--- src/rtl/obstacle_follower_lane_pkg.sv ---
// Shared lane definitions: screen geometry, scroll step, lane FSM states
// and the half-open box overlap helper used by every car box test.
package obstacle_follower_lane_pkg;

  localparam int SCREEN_W = 640;
  localparam int MOVE_AMT = 2;

  typedef enum logic [1:0] {
    IDLE  = 2'd0,
    SPAWN = 2'd1,
    RUN   = 2'd2
  } lane_state_t;

  // Two half-open intervals [a0,a1) and [b0,b1) overlap when each one
  // starts before the other ends; touching ends are not an overlap.
  function automatic logic box_overlap(input logic [10:0] a0,
                                       input logic [10:0] a1,
                                       input logic [10:0] b0,
                                       input logic [10:0] b1);
    return (a0 < b1) && (b0 < a1);
  endfunction

endpackage

--- src/rtl/obstacle_follower_lane_if.sv ---
// Scroll/VGA/chicken bundle between the lane scroller side and the
// follower lane. The master drives positions and strobes; the slave
// (the follower lane) returns follower flags, pixel-on and hit.
interface obstacle_follower_lane_if #(
  parameter int NUM_FOL = 3
) ();

  logic               move_strobe;
  logic [9:0]         lead_pos;
  logic [9:0]         pix_x;
  logic [9:0]         pix_y;
  logic [9:0]         chick_x;
  logic [9:0]         chick_y;
  logic               hit_clr;
  logic [NUM_FOL-1:0] fol_active;
  logic               pix_on;
  logic               hit;

  modport master (
    output move_strobe, lead_pos, pix_x, pix_y, chick_x, chick_y, hit_clr,
    input  fol_active, pix_on, hit
  );

  modport slave (
    input  move_strobe, lead_pos, pix_x, pix_y, chick_x, chick_y, hit_clr,
    output fol_active, pix_on, hit
  );

endinterface

--- src/rtl/obstacle_follower_lane_car_box_hit.sv ---
// Combinational test of one lane car against two probe boxes: the
// current VGA pixel and the chicken square. The car box is clipped at
// the right screen edge rather than wrapped to column 0.
module obstacle_follower_lane_car_box_hit #(
  parameter int CAR_W    = 32,
  parameter int CAR_H    = 16,
  parameter int LANE_Y   = 200,
  parameter int SCREEN_W = obstacle_follower_lane_pkg::SCREEN_W
) (
  input  logic        en,
  input  logic [9:0]  car_x,
  input  logic [10:0] pix_x0,
  input  logic [10:0] pix_x1,
  input  logic [10:0] pix_y0,
  input  logic [10:0] pix_y1,
  input  logic [10:0] chk_x0,
  input  logic [10:0] chk_x1,
  input  logic [10:0] chk_y0,
  input  logic [10:0] chk_y1,
  output logic        pix_hit,
  output logic        chk_hit
);
  import obstacle_follower_lane_pkg::*;

  localparam logic [10:0] LANE_TOP = 11'(LANE_Y);
  localparam logic [10:0] LANE_BOT = 11'(LANE_Y + CAR_H);

  logic [10:0] car_x0;
  logic [10:0] car_end;
  logic [10:0] car_x1;

  // Build the clipped car box and test both probes against it.
  always_comb begin
    car_x0  = {1'b0, car_x};
    car_end = car_x0 + 11'(CAR_W);
    car_x1  = (car_end > 11'(SCREEN_W)) ? 11'(SCREEN_W) : car_end;
    pix_hit = en && box_overlap(pix_x0, pix_x1, car_x0, car_x1)
                 && box_overlap(pix_y0, pix_y1, LANE_TOP, LANE_BOT);
    chk_hit = en && box_overlap(chk_x0, chk_x1, car_x0, car_x1)
                 && box_overlap(chk_y0, chk_y1, LANE_TOP, LANE_BOT);
  end

endmodule

--- src/rtl/obstacle_follower_lane.sv ---
// Follower lane: spawns NUM_FOL cars at fixed gaps behind the scrolled
// leader, moves them in lock-step on each scroller strobe with the same
// screen-width wrap as the leader, and produces registered pixel-on and
// chicken-hit outputs.
// Optional feature macro: OBSTACLE_HIT_LATCH_EN makes hit sticky until
// hit_clr is seen in a cycle without overlap (overlap wins over clear).
module obstacle_follower_lane #(
  parameter int NUM_FOL  = 3,
  parameter int GAP      = 160,
  parameter int MOVE_AMT = obstacle_follower_lane_pkg::MOVE_AMT,
  parameter int SCREEN_W = obstacle_follower_lane_pkg::SCREEN_W,
  parameter int LANE_Y   = 200,
  parameter int CAR_W    = 32,
  parameter int CAR_H    = 16,
  parameter int CHICK_SZ = 16
) (
  input logic                     clk,
  input logic                     rst_n,
  obstacle_follower_lane_if.slave bus
);
  import obstacle_follower_lane_pkg::*;

  localparam int                 NUM_CAR  = NUM_FOL + 1;
  localparam int                 IDX_W    = 3;
  localparam logic [IDX_W-1:0]   LAST_IDX = IDX_W'(NUM_FOL - 1);

  lane_state_t        state, state_nxt;
  logic [9:0]         fol_pos     [NUM_FOL];
  logic [9:0]         fol_pos_nxt [NUM_FOL];
  logic [NUM_FOL-1:0] fol_active, fol_active_nxt;
  logic [IDX_W-1:0]   next_idx, next_idx_nxt;
  logic [10:0]        spawn_thr;

  logic [9:0]         car_x [NUM_CAR];
  logic [NUM_CAR-1:0] car_en;
  logic [NUM_CAR-1:0] pix_hit;
  logic [NUM_CAR-1:0] chk_hit;
  logic [10:0]        pix_x0, pix_x1, pix_y0, pix_y1;
  logic [10:0]        chk_x0, chk_x1, chk_y0, chk_y1;
  logic               pix_any_p0, chk_any_p0;
  logic               pix_on_p1, hit_p1;

  // One scroll step with the same wrap rule the leader uses; the sum is
  // formed in 11 bits so 638+2 cannot alias below the limit.
  function automatic logic [9:0] step_wrap(input logic [9:0] pos);
    logic [10:0] sum;
    sum = {1'b0, pos} + 11'(MOVE_AMT);
    return (sum >= 11'(SCREEN_W)) ? 10'd0 : sum[9:0];
  endfunction

  // Next-state logic: spawn one follower per strobe until all are out,
  // and advance every active follower on each strobe.
  always_comb begin
    state_nxt      = state;
    fol_pos_nxt    = fol_pos;
    fol_active_nxt = fol_active;
    next_idx_nxt   = next_idx;
    spawn_thr      = ({8'd0, next_idx} + 11'd1) * 11'(GAP);
    if (bus.move_strobe) begin
      case (state)
        IDLE: begin
          state_nxt = SPAWN;
        end
        SPAWN: begin
          for (int k = 0; k < NUM_FOL; k++) begin
            if (fol_active[k]) fol_pos_nxt[k] = step_wrap(fol_pos[k]);
          end
          if ({1'b0, bus.lead_pos} >= spawn_thr) begin
            for (int k = 0; k < NUM_FOL; k++) begin
              if (next_idx == IDX_W'(k)) begin
                fol_active_nxt[k] = 1'b1;
                fol_pos_nxt[k]    = bus.lead_pos - spawn_thr[9:0];
              end
            end
            next_idx_nxt = next_idx + 3'd1;
            if (next_idx == LAST_IDX) state_nxt = RUN;
          end
        end
        RUN: begin
          for (int k = 0; k < NUM_FOL; k++) begin
            if (fol_active[k]) fol_pos_nxt[k] = step_wrap(fol_pos[k]);
          end
        end
        default: begin
          state_nxt = IDLE;
        end
      endcase
    end
  end

  // FSM and follower state registers with synchronous active-low reset.
  always_ff @(posedge clk) begin
    if (!rst_n) begin
      state      <= IDLE;
      fol_active <= '0;
      next_idx   <= '0;
      for (int k = 0; k < NUM_FOL; k++) fol_pos[k] <= '0;
    end else begin
      state      <= state_nxt;
      fol_active <= fol_active_nxt;
      next_idx   <= next_idx_nxt;
      for (int k = 0; k < NUM_FOL; k++) fol_pos[k] <= fol_pos_nxt[k];
    end
  end

  // Car list (leader first, always present) and the two probe boxes.
  always_comb begin
    car_x[0]  = bus.lead_pos;
    car_en[0] = 1'b1;
    for (int k = 0; k < NUM_FOL; k++) begin
      car_x[k+1]  = fol_pos[k];
      car_en[k+1] = fol_active[k];
    end
    pix_x0 = {1'b0, bus.pix_x};
    pix_x1 = pix_x0 + 11'd1;
    pix_y0 = {1'b0, bus.pix_y};
    pix_y1 = pix_y0 + 11'd1;
    chk_x0 = {1'b0, bus.chick_x};
    chk_x1 = chk_x0 + 11'(CHICK_SZ);
    chk_y0 = {1'b0, bus.chick_y};
    chk_y1 = chk_y0 + 11'(CHICK_SZ);
  end

  for (genvar c = 0; c < NUM_CAR; c++) begin : g_car
    obstacle_follower_lane_car_box_hit #(
      .CAR_W    (CAR_W),
      .CAR_H    (CAR_H),
      .LANE_Y   (LANE_Y),
      .SCREEN_W (SCREEN_W)
    ) u_car_box_hit (
      .en      (car_en[c]),
      .car_x   (car_x[c]),
      .pix_x0  (pix_x0),
      .pix_x1  (pix_x1),
      .pix_y0  (pix_y0),
      .pix_y1  (pix_y1),
      .chk_x0  (chk_x0),
      .chk_x1  (chk_x1),
      .chk_y0  (chk_y0),
      .chk_y1  (chk_y1),
      .pix_hit (pix_hit[c]),
      .chk_hit (chk_hit[c])
    );
  end

  assign pix_any_p0 = |pix_hit;
  assign chk_any_p0 = |chk_hit;

`ifndef OBSTACLE_HIT_LATCH_EN
  logic unused_hit_clr;
  assign unused_hit_clr = bus.hit_clr;
`endif

  // Output register stage: pixel-on and (optionally sticky) hit.
  always_ff @(posedge clk) begin
    if (!rst_n) begin
      pix_on_p1 <= 1'b0;
      hit_p1    <= 1'b0;
    end else begin
      pix_on_p1 <= pix_any_p0;
`ifdef OBSTACLE_HIT_LATCH_EN
      hit_p1    <= chk_any_p0 | (hit_p1 & ~bus.hit_clr);
`else
      hit_p1    <= chk_any_p0;
`endif
    end
  end

  assign bus.fol_active = fol_active;
  assign bus.pix_on     = pix_on_p1;
  assign bus.hit        = hit_p1;

endmodule

--- src/flat_wrapper.sv ---
// flat-port wrapper written by rule: the top's interface ports become plain ports
module obstacle_follower_lane_flat import obstacle_follower_lane_pkg::*;
#(
  parameter int NUM_FOL  = 3,
  parameter int GAP      = 160,
  parameter int MOVE_AMT = obstacle_follower_lane_pkg::MOVE_AMT,
  parameter int SCREEN_W = obstacle_follower_lane_pkg::SCREEN_W,
  parameter int LANE_Y   = 200,
  parameter int CAR_W    = 32,
  parameter int CAR_H    = 16,
  parameter int CHICK_SZ = 16
)
  (clk, rst_n, bus_move_strobe, bus_lead_pos, bus_pix_x, bus_pix_y, bus_chick_x, bus_chick_y, bus_hit_clr, bus_fol_active, bus_pix_on, bus_hit);
  obstacle_follower_lane_if #(.NUM_FOL(NUM_FOL)) bus_i ();
  input logic clk;
  input logic rst_n;
  input wire logic [$bits(bus_i.move_strobe)-1:0] bus_move_strobe;
  input wire logic [$bits(bus_i.lead_pos)-1:0] bus_lead_pos;
  input wire logic [$bits(bus_i.pix_x)-1:0] bus_pix_x;
  input wire logic [$bits(bus_i.pix_y)-1:0] bus_pix_y;
  input wire logic [$bits(bus_i.chick_x)-1:0] bus_chick_x;
  input wire logic [$bits(bus_i.chick_y)-1:0] bus_chick_y;
  input wire logic [$bits(bus_i.hit_clr)-1:0] bus_hit_clr;
  output wire logic [$bits(bus_i.fol_active)-1:0] bus_fol_active;
  output wire logic [$bits(bus_i.pix_on)-1:0] bus_pix_on;
  output wire logic [$bits(bus_i.hit)-1:0] bus_hit;
  assign bus_i.move_strobe = bus_move_strobe;
  assign bus_i.lead_pos = bus_lead_pos;
  assign bus_i.pix_x = bus_pix_x;
  assign bus_i.pix_y = bus_pix_y;
  assign bus_i.chick_x = bus_chick_x;
  assign bus_i.chick_y = bus_chick_y;
  assign bus_i.hit_clr = bus_hit_clr;
  assign bus_fol_active = bus_i.fol_active;
  assign bus_pix_on = bus_i.pix_on;
  assign bus_hit = bus_i.hit;
  obstacle_follower_lane #(.NUM_FOL(NUM_FOL), .GAP(GAP), .MOVE_AMT(MOVE_AMT), .SCREEN_W(SCREEN_W), .LANE_Y(LANE_Y), .CAR_W(CAR_W), .CAR_H(CAR_H), .CHICK_SZ(CHICK_SZ)) u_core (.clk(clk), .rst_n(rst_n), .bus(bus_i));
endmodule
--- config.mk ---
export PLATFORM = ihp-sg13g2
export DESIGN_NAME = obstacle_follower_lane_flat
export DESIGN_NICKNAME = d
export VERILOG_FILES = /design/src/rtl/obstacle_follower_lane_pkg.sv /design/src/rtl/obstacle_follower_lane_if.sv /design/src/rtl/obstacle_follower_lane_car_box_hit.sv /design/src/rtl/obstacle_follower_lane.sv /design/src/flat_wrapper.sv
export SDC_FILE = /design/constraint.sdc
export NUM_CORES = 1
export LEC_CHECK = 0
export ABC_AREA = 0
export BUFFER_PORTS_ARGS = -buffer_cell sg13g2_buf_2
export CAP_MARGIN = 20
export CORE_ASPECT_RATIO = 0.9
export CORE_MARGIN = 25
export CORE_UTILIZATION = 40
export DETAILED_ROUTE_END_ITERATION = 8
export GPL_TIMING_DRIVEN = 0
export SYNTH_ARGS = -nofsm -noshare
export SYNTH_HDL_FRONTEND = slang
export SYNTH_SLANG_ARGS = --single-unit
--- constraint.sdc ---
create_clock -name clk -period 2.3 [get_ports clk]
set_clock_uncertainty 0.1 [all_clocks]
set_input_delay 0.46 -clock clk [delete_from_list [all_inputs] [get_ports clk]]
set_output_delay 0.46 -clock clk [all_outputs]
set_load 0.02 [all_outputs]
## Word-level counts from Yosys, hierarchy flattened

Cells that the tools add are included.

| word-level totals | value |
|---|---|
| register bits after elaboration | 40 |
| input bits | 54 |
| output and inout bits | 5 |
| word-level logic and storage cells | 113 |

| operators by class | value |
|---|---|
| add/subtract/negate cells | 14 |
| $mul | 1 |
| magnitude comparators | 28 |
| eq/ne operators | 6 |
| muxes and demuxes | 18 |
| bitwise operators | 1 |
| reduce and logical (&&, ||, !) cells | 35 |

Operators with widths:

| cell | number |
|---|---|
| 10-bit by 11-bit < comparator with 1-bit output | 16 |
| 10-bit two-way mux | 9 |
| 30-bit one-hot mux with 2 select lines | 1 |
| 10-bit by 6-bit adder with 11-bit output (second input constant) | 4 |
| 11-bit by 10-bit > comparator with 1-bit output (second input constant) | 4 |
| 11-bit two-way mux | 4 |
| 10-bit by 2-bit adder with 11-bit output (second input constant) | 3 |
| 11-bit by 10-bit >= comparator with 1-bit output (second input constant) | 3 |
| 30-bit two-way mux | 1 |
| 1-bit logical AND | 24 |
| 10-bit by 1-bit adder with 11-bit output (second input constant) | 2 |
| 10-bit by 5-bit adder with 11-bit output (second input constant) | 2 |
| 8-bit by 11-bit < comparator with 1-bit output (first input constant) | 2 |
| 10-bit by 8-bit < comparator with 1-bit output (second input constant) | 2 |
| 4-bit AND reduction | 4 |
| 10-bit by 11-bit >= comparator with 1-bit output | 1 |
| 11-bit by 3-bit multiplier with 6-bit output (second input constant) | 1 |
| 10-bit subtractor | 1 |
| 4-bit OR reduction | 2 |
| 2-bit one-hot mux with 3 select lines | 1 |
| 3-bit by 1-bit adder with 4-bit output (second input constant) | 1 |
| 2-bit two-way mux | 2 |
| 2-bit by 1-bit inequality test with 1-bit output (second input constant) | 2 |
| 3-bit by 1-bit adder with 3-bit output (second input constant) | 1 |
| other kinds (10) | 10 |

## Longest topological paths before layout

Gate-level depths: netlist of the first run.

| logic depth | value |
|---|---|
| depth in word-level cells | 8 |
| gate-level depth with buffers | 15 |
| depth with buffers taken out | 10 |

## Hierarchy

A second synthesis of the first run with hierarchy kept.

| second synthesis, totals | value |
|---|---|
| cell total of the unflattened synthesis | 1,224 |
| area total of the unflattened synthesis | 13,441.5 um^2 |

Modules (own cells, without submodules):

| module | instances | cells each | area an instance (um^2) | seq. area each (um^2) |
|---|---|---|---|---|
| obstacle_follower_lane_car_box_hit | 4 | 195 | 1,903.1 | 0.0 |
| obstacle_follower_lane | 1 | 444 | 5,829.0 | 1,959.6 |

## Least setup slack after synthesis of the first run

OpenSTA, ideal clock, no wires.

| timing path | value |
|---|---|
| path kind | input port to flip-flop |
| start | input bus_lead_pos[5] |
| end | register u_core.fol_pos (netlist bit u_core.car_x[7]) |
| setup time | 0.126 ns |
| data arrival time | 1.866 ns |
| data required time | 2.074 ns |
| path slack | 0.208 ns |
| cell stages on the path | 15 |
| path buffers | 5 |
| cell sequence | buf_16 and2_1 buf_4 o21ai_1 o21ai_1 a221oi_1 a21oi_2 or3_1 buf_4 and3_2 buf_8 buf_16 a221oi_1 a21o_1 o21ai_1 |

| between the ends | value |
|---|---|
| cells in the longest elaborated chain, start to end | 4 |
| elaborated cells between the ends (all ways) | 5 |
| classes of those cells | add/sub: 1; order compare: 1; mux: 3 |

Ends and longest elaborated chain:

| item | line | text |
|---|---|---|
| start, declared | flat_wrapper.sv:18 | `input wire logic [$bits(bus_i.lead_pos)-1:0] bus_lead_pos;` |
| 10-bit subtractor | obstacle_follower_lane.sv:72 | `fol_pos_nxt[k] = bus.lead_pos - spawn_thr[9:0];` |
| 10-bit two-way mux | obstacle_follower_lane.sv:70 | `if (next_idx == IDX_W'(k)) begin` |
| 30-bit two-way mux (*) | obstacle_follower_lane.sv:68 | `if ({1'b0, bus.lead_pos} >= spawn_thr) begin` |
| 30-bit one-hot mux with 2 select lines (*) | obstacle_follower_lane.sv:60 | `case (state)` |
| end, declared | obstacle_follower_lane.sv:28 | `logic [9:0] fol_pos [NUM_FOL];` |

Every way passes the cells marked *; elsewhere a longest branch is shown, timed or not.
A chain may end at the register's enable or synchronous reset.

## Worst setup path in the final report of the first run

| timing path | value |
|---|---|
| start | input bus_lead_pos[5] |
| end | register u_core.fol_pos (netlist bit u_core.car_x[11]) |

| between the ends | value |
|---|---|
| cells in the longest elaborated chain, start to end | 3 |

Ends and longest elaborated chain:

| item | line |
|---|---|
| 10-bit by 11-bit >= comparator with 1-bit output | obstacle_follower_lane.sv:68 |
| 30-bit two-way mux | obstacle_follower_lane.sv:68 |
| 30-bit one-hot mux with 2 select lines | obstacle_follower_lane.sv:60 |

Every way passes these cells.

==> metrics.txt, run 1 <==
outcome complete, no violations; top fanout value on the critical path 8; most frequent cell after synthesis o21ai_1; Worst Hold Slack 0.270 ns; R2R cell count 17; TritonCTS buffer count 9; post-DP HPWL 32500 um; antenna cells 0; Placed Instances 1249; Min-Delay Endpoint u_core.state[1]$_SDFFE_PN0P_; cts hold-fix bufs 0; Max VDD drop 3520 uV; Starting Density 0.412; cell family with most CP delay buffers and inverters; final non-filler cell total 1270; Port Buffer Count 32; Peak Freq 447 MHz; Req. time, crit path 2.24 ns; clk buf depth 2; FF-to-FF setup slack 0.17 ns; crit share post-route 0.973; CP Class in -> reg; Max Cap Viol 0; Die Area 0.0492 mm2; ys flop type dfrbpq_1; largest net degree at the start of global routing 9; routability cong. 0.508; Design Power 2.11 mW; Reg2Reg Capture Point u_core.car_x[11]$_SDFFE_PN0P_; num tapcells 0; CTS tree done; Yosys cell types 35; DRT antenna net count 0; final net count 1326; Die Ht 213 um; Post-synth top cells o21ai_1 (130), a21oi_1 (126), nor2_1 (109); flops & latches, synth 40; area growth from synthesis to final layout 14.4%; crit-path cells buf_16 > buf_16 > and2_1 > buf_8 > o21ai_1 > o21ai_1 > a221oi_1 > buf_2 > a21oi_2 > or3_1 > buf_8 > and3_2 > buf_8 > buf_16 > buf_16 > buf_16 > o21ai_1 > nand3_1 > o21ai_1; DR WL/cell 31.0 um; Crit Reg-Reg Startpoint u_core.next_idx[0]$_SDFFE_PN0P_; synth top area cells dfrbpq_1 (17%), o21ai_1 (10%), a21oi_1 (9.7%); syn_area_per_cell 10.8 um2; CP max stage cell or3_1; final hold vios 0; num rows 42; normalized max-slew margin 0.749; HP Start u_core.state[1]$_SDFFE_PN0P_; die span in x 231 um; Clock transition at path regs 0.03 ns; via count 8642; P_leak 986 nW; Ports 59; initial antenna violation count 0; synth warn 1; vias in the first global route 8176; crit path time final 2.24 ns; H-tree depth 3; WP buf/inv 9; Crit path depth 19; CP Capture Type flop; most used cell, CP buf_16; Hold Path Stages 2; Seq/Total Area, Yosys 0.166; Pwr Density 156 mW/mm2; Startpoint Class primary input; Util after Layout 0.471; DR vias/cell 6.80; clk sinks 40; HP Class reg -> reg; first-pass GRT wire length 58500 um; Post-Syn Instances 1097; drt first pass iters 5; fin area 0.0135 mm2; post-synth top area share 0.166; WP data arrival 2.18 ns; layout cell share with drive strength beyond 1 0.0693; RSZ-0062 raised after global routing yes; Skew-Pair Late Insertion Delay 0.18 ns; Worst path max stage delay 0.19 ns; CTS Root Cell buf_8; final setup vio count 0; drt total wl 39400 um; Worst-Margin Slew 0.630 ns; Area after DPL 0.0130 mm2; GR Overflow Total 0; initial DRC count 888; Core ar. 0.0287 mm2; Final Max Slew Viols 0; DRC 0; Synth area leader dfrbpq_1; synthesized area 0.0118 mm2; max-fanout violation count 0; total track usage 0.104
-- tightest hold or removal path, delay by kind of cell, from the launching register on --
family | cells | cell delay [ns]
flip-flops | 1 | 0.20
AO/OA/AOI/OAI | 1 | 0.09
AND/OR/NAND/NOR | 1 | 0.04
-- cells by family after synthesis --
family,Yosys count,synth area share
buffers and inverters,169,0.115
other,1,0.000615
XOR/XNOR,26,0.0320
flip-flops,40,0.166
multiplexers,6,0.00922
AND/OR/NAND/NOR,511,0.385
AO/OA/AOI/OAI,344,0.292
-- cells in the final DEF, fill, tap and decap left out, types with 19 or more instances in the layout --
cell type,n
dfrbpq_1,40
a221oi_1,32
tiehi,40
nand2b_1,42
xnor2_1,19
inv_1,47
a21o_1,24
buf_1,187
and2_1,43
a22oi_1,30
nor4_1,20
nor2b_1,39
nand2_1,89
o21ai_1,130
nor2_1,109
nor3_1,39
buf_2,43
nand3_1,54
a21oi_1,126
-- timing repair --
item                                    4_1_cts  5_1_grt
endpoints found under the hold margin         0        0
setup buffers                                 2       10
resized for setup                            12       16
pin swaps                                     2        5
endpoints found under the setup margin       30       17
cloned                                        0        0
-- registers in the layout (all words and copies together), names as in the netlist --
register and count:
u_core.bus.fol_active 3, u_core.bus.hit 1, u_core.bus.pix_on 1, u_core.car_x 30
u_core.next_idx 3, u_core.state 2
-- through the flow --
step           setup WS (ns)  TNS (ns)
3_5_place_dp          -0.724    -14.62
2_1_floorplan          0.208         0
4_1_cts             -0.00236  -0.00236
5_1_grt              -0.0190   -0.0411
6_report              0.0619         0
3_3_place_gp          -0.101    -0.391
-- worst max path at each step --
stage / endpoint / slack [ns] / start
2_1_floorplan: u_core.car_x[7]$_SDFFE_PN0P_ / 0.21 / bus_lead_pos[5]
3_3_place_gp: u_core.car_x[8]$_SDFFE_PN0P_ / -0.10 / bus_lead_pos[6]
6_report: u_core.car_x[11]$_SDFFE_PN0P_ / 0.06 / bus_lead_pos[5]
5_1_grt: u_core.car_x[11]$_SDFFE_PN0P_ / -0.02 / bus_lead_pos[5]
4_1_cts: u_core.car_x[11]$_SDFFE_PN0P_ / -0.002 / bus_lead_pos[5]
3_5_place_dp: u_core.car_x[11]$_SDFFE_PN0P_ / -0.72 / bus_lead_pos[5]
-- final cells by class --
type,instances,area [um2]
multi-input cells,887,8500
repair buffers,125,1140
plain buffers,122,1150
inverters,47,256
tie cells,40,290
fillers,1893,15100
clock buffers,9,212
flip-flops and latches,40,1960
-- per-layer routing --
layer / track usage / share of wire / routed length [um] / vias up
Metal1: - / - / - / 4164
Metal3: 0.181 / 0.48 / 18800 / 487
Metal2: 0.235 / 0.44 / 17300 / 3981
Metal4: 0.00764 / 0.080 / 3140 / 10
Metal5: 0 / 0.0032 / 127 / -
-- report_power, final --
part,switching [mW],internal (mW),total (mW)
clock network,0.206,0.287,0.494
logic,0.398,0.243,0.641
registers,0.00718,0.968,0.976
Note: power is estimated with default switching activity, not from simulation.
==> run 2, diff against run 1 <==
--- a/config.mk
+++ b/config.mk
@@ -8,11 +8,15 @@
 export ABC_AREA = 0
 export BUFFER_PORTS_ARGS = -buffer_cell sg13g2_buf_2
 export CAP_MARGIN = 20
+export CELL_PAD_IN_SITES_DETAIL_PLACEMENT = 0
+export CELL_PAD_IN_SITES_GLOBAL_PLACEMENT = 1
 export CORE_ASPECT_RATIO = 0.9
 export CORE_MARGIN = 25
 export CORE_UTILIZATION = 40
 export DETAILED_ROUTE_END_ITERATION = 8
 export GPL_TIMING_DRIVEN = 0
+export PLACE_DENSITY_LB_ADDON = 0.1
+export SETUP_SLACK_MARGIN = 0.15
 export SYNTH_ARGS = -nofsm -noshare
 export SYNTH_HDL_FRONTEND = slang
 export SYNTH_SLANG_ARGS = --single-unit
==> run 2 against run 1 <==
  * Register-to-register slack improved by 0.02 ns
  * Largest cell class unchanged
  * Critical endpoint is now u_core.bus.hit$_SDFF_PN0_
  * Clock power up 1%
  * Cell area rose by 4.3%
  * Critical path type unchanged
  * Die area unchanged
==> metrics.txt, run 2 (synthesis gave the netlist of run 1 again) <==
initial DRC count 711; final hold vios 0; drt total wl 41900 um; Worst Hold Slack 0.268 ns; DRC 0; die span in x 231 um; normalized max-slew margin 0.742; CP max stage cell buf_1; most used cell, CP buf_1; antenna cells 0; Place WS -0.688 ns; Die Ht 213 um; Final Max Slew Viols 0; Final WS setup 0.0890 ns; Die Area 0.0492 mm2; outcome complete, no violations; Port Buffer Count 32; CP Capture Type flop; P_sw 642 uW; routability cong. 0.518; Design Power 2.18 mW; internal power 1.54 mW; DR vias/cell 6.69; RSZ-0062 raised after global routing yes; Clock transition at path regs 0.03 ns; area growth from synthesis to final layout 19.2%; Starting Density 0.412; Core ar. 0.0287 mm2; DR WL/cell 32.2 um; post-DP HPWL 34100 um; Worst-Margin Slew 0.648 ns; total track usage 0.110; cts hold-fix bufs 0; crit path time final 2.21 ns; final setup vio count 0; first-pass GRT wire length 60900 um; drt first pass iters 5; most frequent cells in the layout buf_1 (196), o21ai_1 (130), a21oi_1 (114), nor2_1 (107), nand2_1 (89); crit share post-route 0.961; HP Class reg -> reg; via count 8693; setup TNS 0 ns; Pwr Density 155 mW/mm2; CTS Root Cell buf_8; num tapcells 0; P_leak 952 nW; Ports 59; Startpoint Class primary input; Crit. Startpoint bus_chick_x[5]; Worst path max stage delay 0.21 ns; max-fanout violation count 0; CP Class in -> reg; Net Sw Frac 0.295; H-tree depth 3; Reg2Reg Capture Point u_core.car_x[4]$_SDFFE_PN0P_; Largest register FFs 30; Crit Reg-Reg Startpoint u_core.car_x[3]$_SDFFE_PN0P_; Comb power frac 0.323; initial antenna violation count 0; largest net degree at the start of global routing 9; Flop pwr share 0.447; clk sinks 40; vias in the first global route 8222; clock network fraction of total power 0.230; WP data arrival 2.16 ns; final net count 1356; crit-path cells buf_1 > buf_1 > buf_1 > buf_1 > buf_1 > a21oi_1 > a221oi_1 > o21ai_1 > a22oi_1 > a21o_1 > a21o_1 > a21o_1 > nand3_1; Skew-Pair Late Insertion Delay 0.19 ns; DRT antenna net count 0; Max VDD drop 6000 uV; FF-to-FF setup slack 0.19 ns; top fanout value on the critical path 8; GR Overflow Total 0; most common cell after layout, fill and taps aside buf_1; Max Cap Viol 0; CP endpoint u_core.bus.hit$_SDFF_PN0_; R2R cell count 11; num rows 42; CTS tree done; clk buf depth 2; layout cell share with drive strength beyond 1 0.0985; TritonCTS buffer count 9; Peak Freq 452 MHz; Req. time, crit path 2.25 ns
## run 2: changes by cell type in the layout (fill, tap and decap cells not counted), moves of 3 or more
cell and delta:
buf_2 +16, buf_1 +9, a21oi_1 -12, buf_16 +6, a21oi_2 +12, nor4_1 -3
nor4_2 +3
## run 2: power groups by stage
stage	clock (mW)	sequential (mW)	combinational, mW
6_report	0.501	0.975	0.704
5_1_grt	0.538	0.976	0.763
4_1_cts	0.508	0.975	0.631
3_5_place_dp	0	0.984	0.605
3_3_place_gp	0	0.983	0.573
2_1_floorplan	0	0.981	0.405
## run 2: worst min-delay path by stage
stage | start | to | slack (ns) | depth (start not counted)
detailed placement | u_core.car_x[11]$_SDFFE_PN0P_ | u_core.car_x[11]$_SDFFE_PN0P_ | 0.26 | 3
global route | u_core.state[1]$_SDFFE_PN0P_ | u_core.state[1]$_SDFFE_PN0P_ | 0.29 | 2
global placement | u_core.state[1]$_SDFFE_PN0P_ | u_core.state[1]$_SDFFE_PN0P_ | 0.26 | 2
CTS | u_core.state[1]$_SDFFE_PN0P_ | u_core.state[1]$_SDFFE_PN0P_ | 0.27 | 2
finish | u_core.car_x[11]$_SDFFE_PN0P_ | u_core.car_x[11]$_SDFFE_PN0P_ | 0.27 | 3
floorplan | u_core.car_x[0]$_SDFFE_PN0P_ | u_core.car_x[0]$_SDFFE_PN0P_ | 0.21 | 2
## run 2: cell type report
type / count / area (um2)
buffer: 122 / 1190
fill: 1917 / 14600
clock buffer: 9 / 212
timing repair buffer: 155 / 1570
inverter: 47 / 258
tie: 40 / 290
multi-input combinational: 887 / 8600
sequential: 40 / 1960
## run 2: critical path: cells and delay by family
family / cells / cell delay (ns)
AND/OR/NAND/NOR: 1 / 0.11
AO/OA/AOI/OAI: 7 / 0.76
buffers and inverters: 5 / 0.83
## run 2: repair_timing
| item | in CTS | in global routing |
|---|---|---|
| setup buffers | 14 | 28 |
| endpoints found under the setup margin | 39 | 30 |
| cloned | 0 | 0 |
| pin swaps | 7 | 29 |
| resized for setup | 28 | 46 |
## run 2: metrics by stage
step | util | cells | instance area [um2]
floorplan | - | 1136 | 12100
global placement | 0.432 | 1168 | 12400
detailed placement | 0.453 | 1249 | 13000
CTS | 0.470 | 1272 | 13500
global route | 0.491 | 1300 | 14100
finish | 0.491 | 1300 | 14100
## run 2: layer usage
metal | wire length, um | vias up | track usage
Metal2 | 19000 | 4041 | 0.255
Metal4 | 2860 | 20 | 0.00471
Metal3 | 19900 | 417 | 0.188
Metal5 | 140 | - | 0
Metal1 | - | 4215 | -
==> run 3, diff against run 2 <==
--- a/config.mk
+++ b/config.mk
@@ -16,6 +16,7 @@
 export DETAILED_ROUTE_END_ITERATION = 8
 export GPL_TIMING_DRIVEN = 0
 export PLACE_DENSITY_LB_ADDON = 0.1
+export REMOVE_ABC_BUFFERS = 1
 export SETUP_SLACK_MARGIN = 0.15
 export SYNTH_ARGS = -nofsm -noshare
 export SYNTH_HDL_FRONTEND = slang
==> constraint.sdc (replaced) <==
create_clock -name clk -period 2.3 [get_ports clk]
set_clock_uncertainty 0.1 [all_clocks]
set_input_delay 0.345 -clock clk [delete_from_list [all_inputs] [get_ports clk]]
set_output_delay 0.345 -clock clk [all_outputs]
set_load 0.02 [all_outputs]
==> run 3 against run 2 <==
  * Cell area down 6.1%
  * Highest routed layer unchanged
  * Combinational power decreased by 12%
  * Largest cell class unchanged
  * First-iteration DRC count fell by 8.4%
  * Worst hold slack got worse by 0.011 ns
  * Fmax grew 6.9%
  * Global-route usage fell by 0.88 points
  * Largest power group unchanged
  * Worst setup slack better by 0.14 ns
==> metrics.txt, run 3 (synthesis gave the netlist of run 1 again) <==
via count 8243; Die Ht 213 um; multi-input logic area 0.00858 mm2; CP max stage cell buf_1; Ports 59; layout cell share with drive strength beyond 1 0.108; fin area 0.0132 mm2; HP Class in -> reg; Peak Freq 483 MHz; num rows 42; DRC 0; Design Power 2.10 mW; CP Capture Type flop; Startpoint Class primary input; P_leak 994 nW; wire length on Metal2 18300 um; GR Overflow Total 0; drt total wl 38400 um; Area after DPL 0.0124 mm2; WL Metal3 18100 um; DR vias/cell 6.72; Hold Path Stages 3; most common cell after layout, fill and taps aside o21ai_1; total track usage 0.101; WP data arrival 2.02 ns; CTS tree done; initial antenna violation count 0; highest metal layer with signal wires Metal5; clk buf depth 2; first-pass GRT wire length 56900 um; largest net degree at the start of global routing 9; final hold vios 0; area growth from synthesis to final layout 12.0%; die span in x 231 um; Fillers 1926; Final WS setup 0.231 ns; Worst path max stage delay 0.19 ns; final net count 1283; most frequent cells in the layout o21ai_1 (130), a21oi_1 (123), buf_1 (115), nor2_1 (108), nand2_1 (88); clock network fraction of total power 0.235; Req. time, crit path 2.25 ns; cell family with most CP delay compound AO/OA/AOI/OAI gates; Largest register FFs 30; internal power 1.49 mW; normalized max-slew margin 0.865; RSZ-0062 raised after global routing yes; initial DRC count 651; DR WL/cell 31.3 um; antenna cells 0; Max Cap Viol 0; Skew-Pair Late Insertion Delay 0.18 ns; Core ar. 0.0287 mm2; Max VDD drop 3420 uV; drt first pass iters 5; crit share post-route 0.900; Clock transition at path regs 0.03 ns; CP Class in -> reg; post-DP HPWL 31800 um; WL Metal4 1920 um; H-tree depth 3; Port Buffer Count 54; Comb power frac 0.295; Crit path depth 13; top fanout value on the critical path 8; Final Max Slew Viols 0; vias in the first global route 7919; Flop pwr share 0.471; crit-path cells buf_2 > buf_1 > buf_1 > inv_1 > nor2_2 > or4_1 > nand2_1 > a221oi_1 > a22oi_1 > o21ai_1 > and4_1 > a221oi_1 > o21ai_1; routability cong. 0.477; outcome complete, no violations; FF/Latch Area 0.00196 mm2; WP buf/inv 4; max-fanout violation count 0; P_sw 604 uW; TritonCTS buffer count 9; Worst-Margin Slew 0.339 ns; CTS Root Cell buf_8; Net Sw Frac 0.288; Die Area 0.0492 mm2; R2R cell count 12; num tapcells 0; Place WS -0.821 ns; final setup vio count 0; Starting Density 0.412; clk sinks 40; crit path time final 2.07 ns; Pwr Density 158 mW/mm2; Worst Hold Slack 0.256 ns; DRT antenna net count 0
==> run 3: repair_timing <==
action / in CTS / in global routing
hold buffers: 0 / 0
setup endpoints to repair: 33 / 29
setup buffers: 8 / 13
pin swaps: 5 / 15
resized for setup: 41 / 48
==> run 3: stage by stage <==
stage	utilization	std cells	TNS, ns
after floorplan	-	1014	0
after global placement	0.401	1068	-5.96
after detailed placement	0.433	1197	-13.05
after CTS	0.447	1214	0
after global routing	0.462	1227	0
final	0.462	1227	0
==> run 3: path summary, 6_finish.rpt <==
kind / start / endpoint / slack, ns
max: bus_pix_x[5] / u_core.bus.pix_on$_SDFF_PN0_ / 0.23
min: rst_n / u_core.car_x[14]$_SDFFE_PN0P_ / 0.26
max reg2reg: u_core.car_x[16]$_SDFFE_PN0P_ / u_core.bus.hit$_SDFF_PN0_ / 0.24
min reg2reg: u_core.state[1]$_SDFFE_PN0P_ / u_core.state[1]$_SDFFE_PN0P_ / 0.26
==> run 3: metal layers <==
metal | track usage | vias to the layer above
Metal5 | 0 | -
Metal4 | 0.00231 | 4
Metal3 | 0.172 | 301
Metal2 | 0.238 | 3864
Metal1 | - | 4074
==> run 3: final cells by class <==
cell class                 instances  area share
multi-input combinational        887       0.649
clock buffer                       9      0.0161
timing repair buffer             204       0.146
inverter                          47      0.0195
tie                               40      0.0220
sequential                        40       0.148
==> run 3: worst register-to-register path: stages, from the launching register on <==
cell	delay (ns)
dfrbpq_1	0.17
buf_1	0.16
buf_1	0.23
nand2_1	0.25
nor2_1	0.24
or3_1	0.16
a21oi_1	0.06
a21oi_1	0.08
a22oi_1	0.08
a21o_1	0.13
a21o_1	0.11
a21o_1	0.14
nand3_1	0.05
==> run 3: power groups by stage <==
stage / Sequential, mW / Combinational (mW) / Clock, mW
CTS: 0.985 / 0.574 / 0.504
detailed placement: 0.994 / 0.558 / 0
finish: 0.987 / 0.617 / 0.492
global placement: 1.02 / 0.484 / 0
floorplan: 1.00 / 0.300 / 0
global route: 0.988 / 0.673 / 0.532
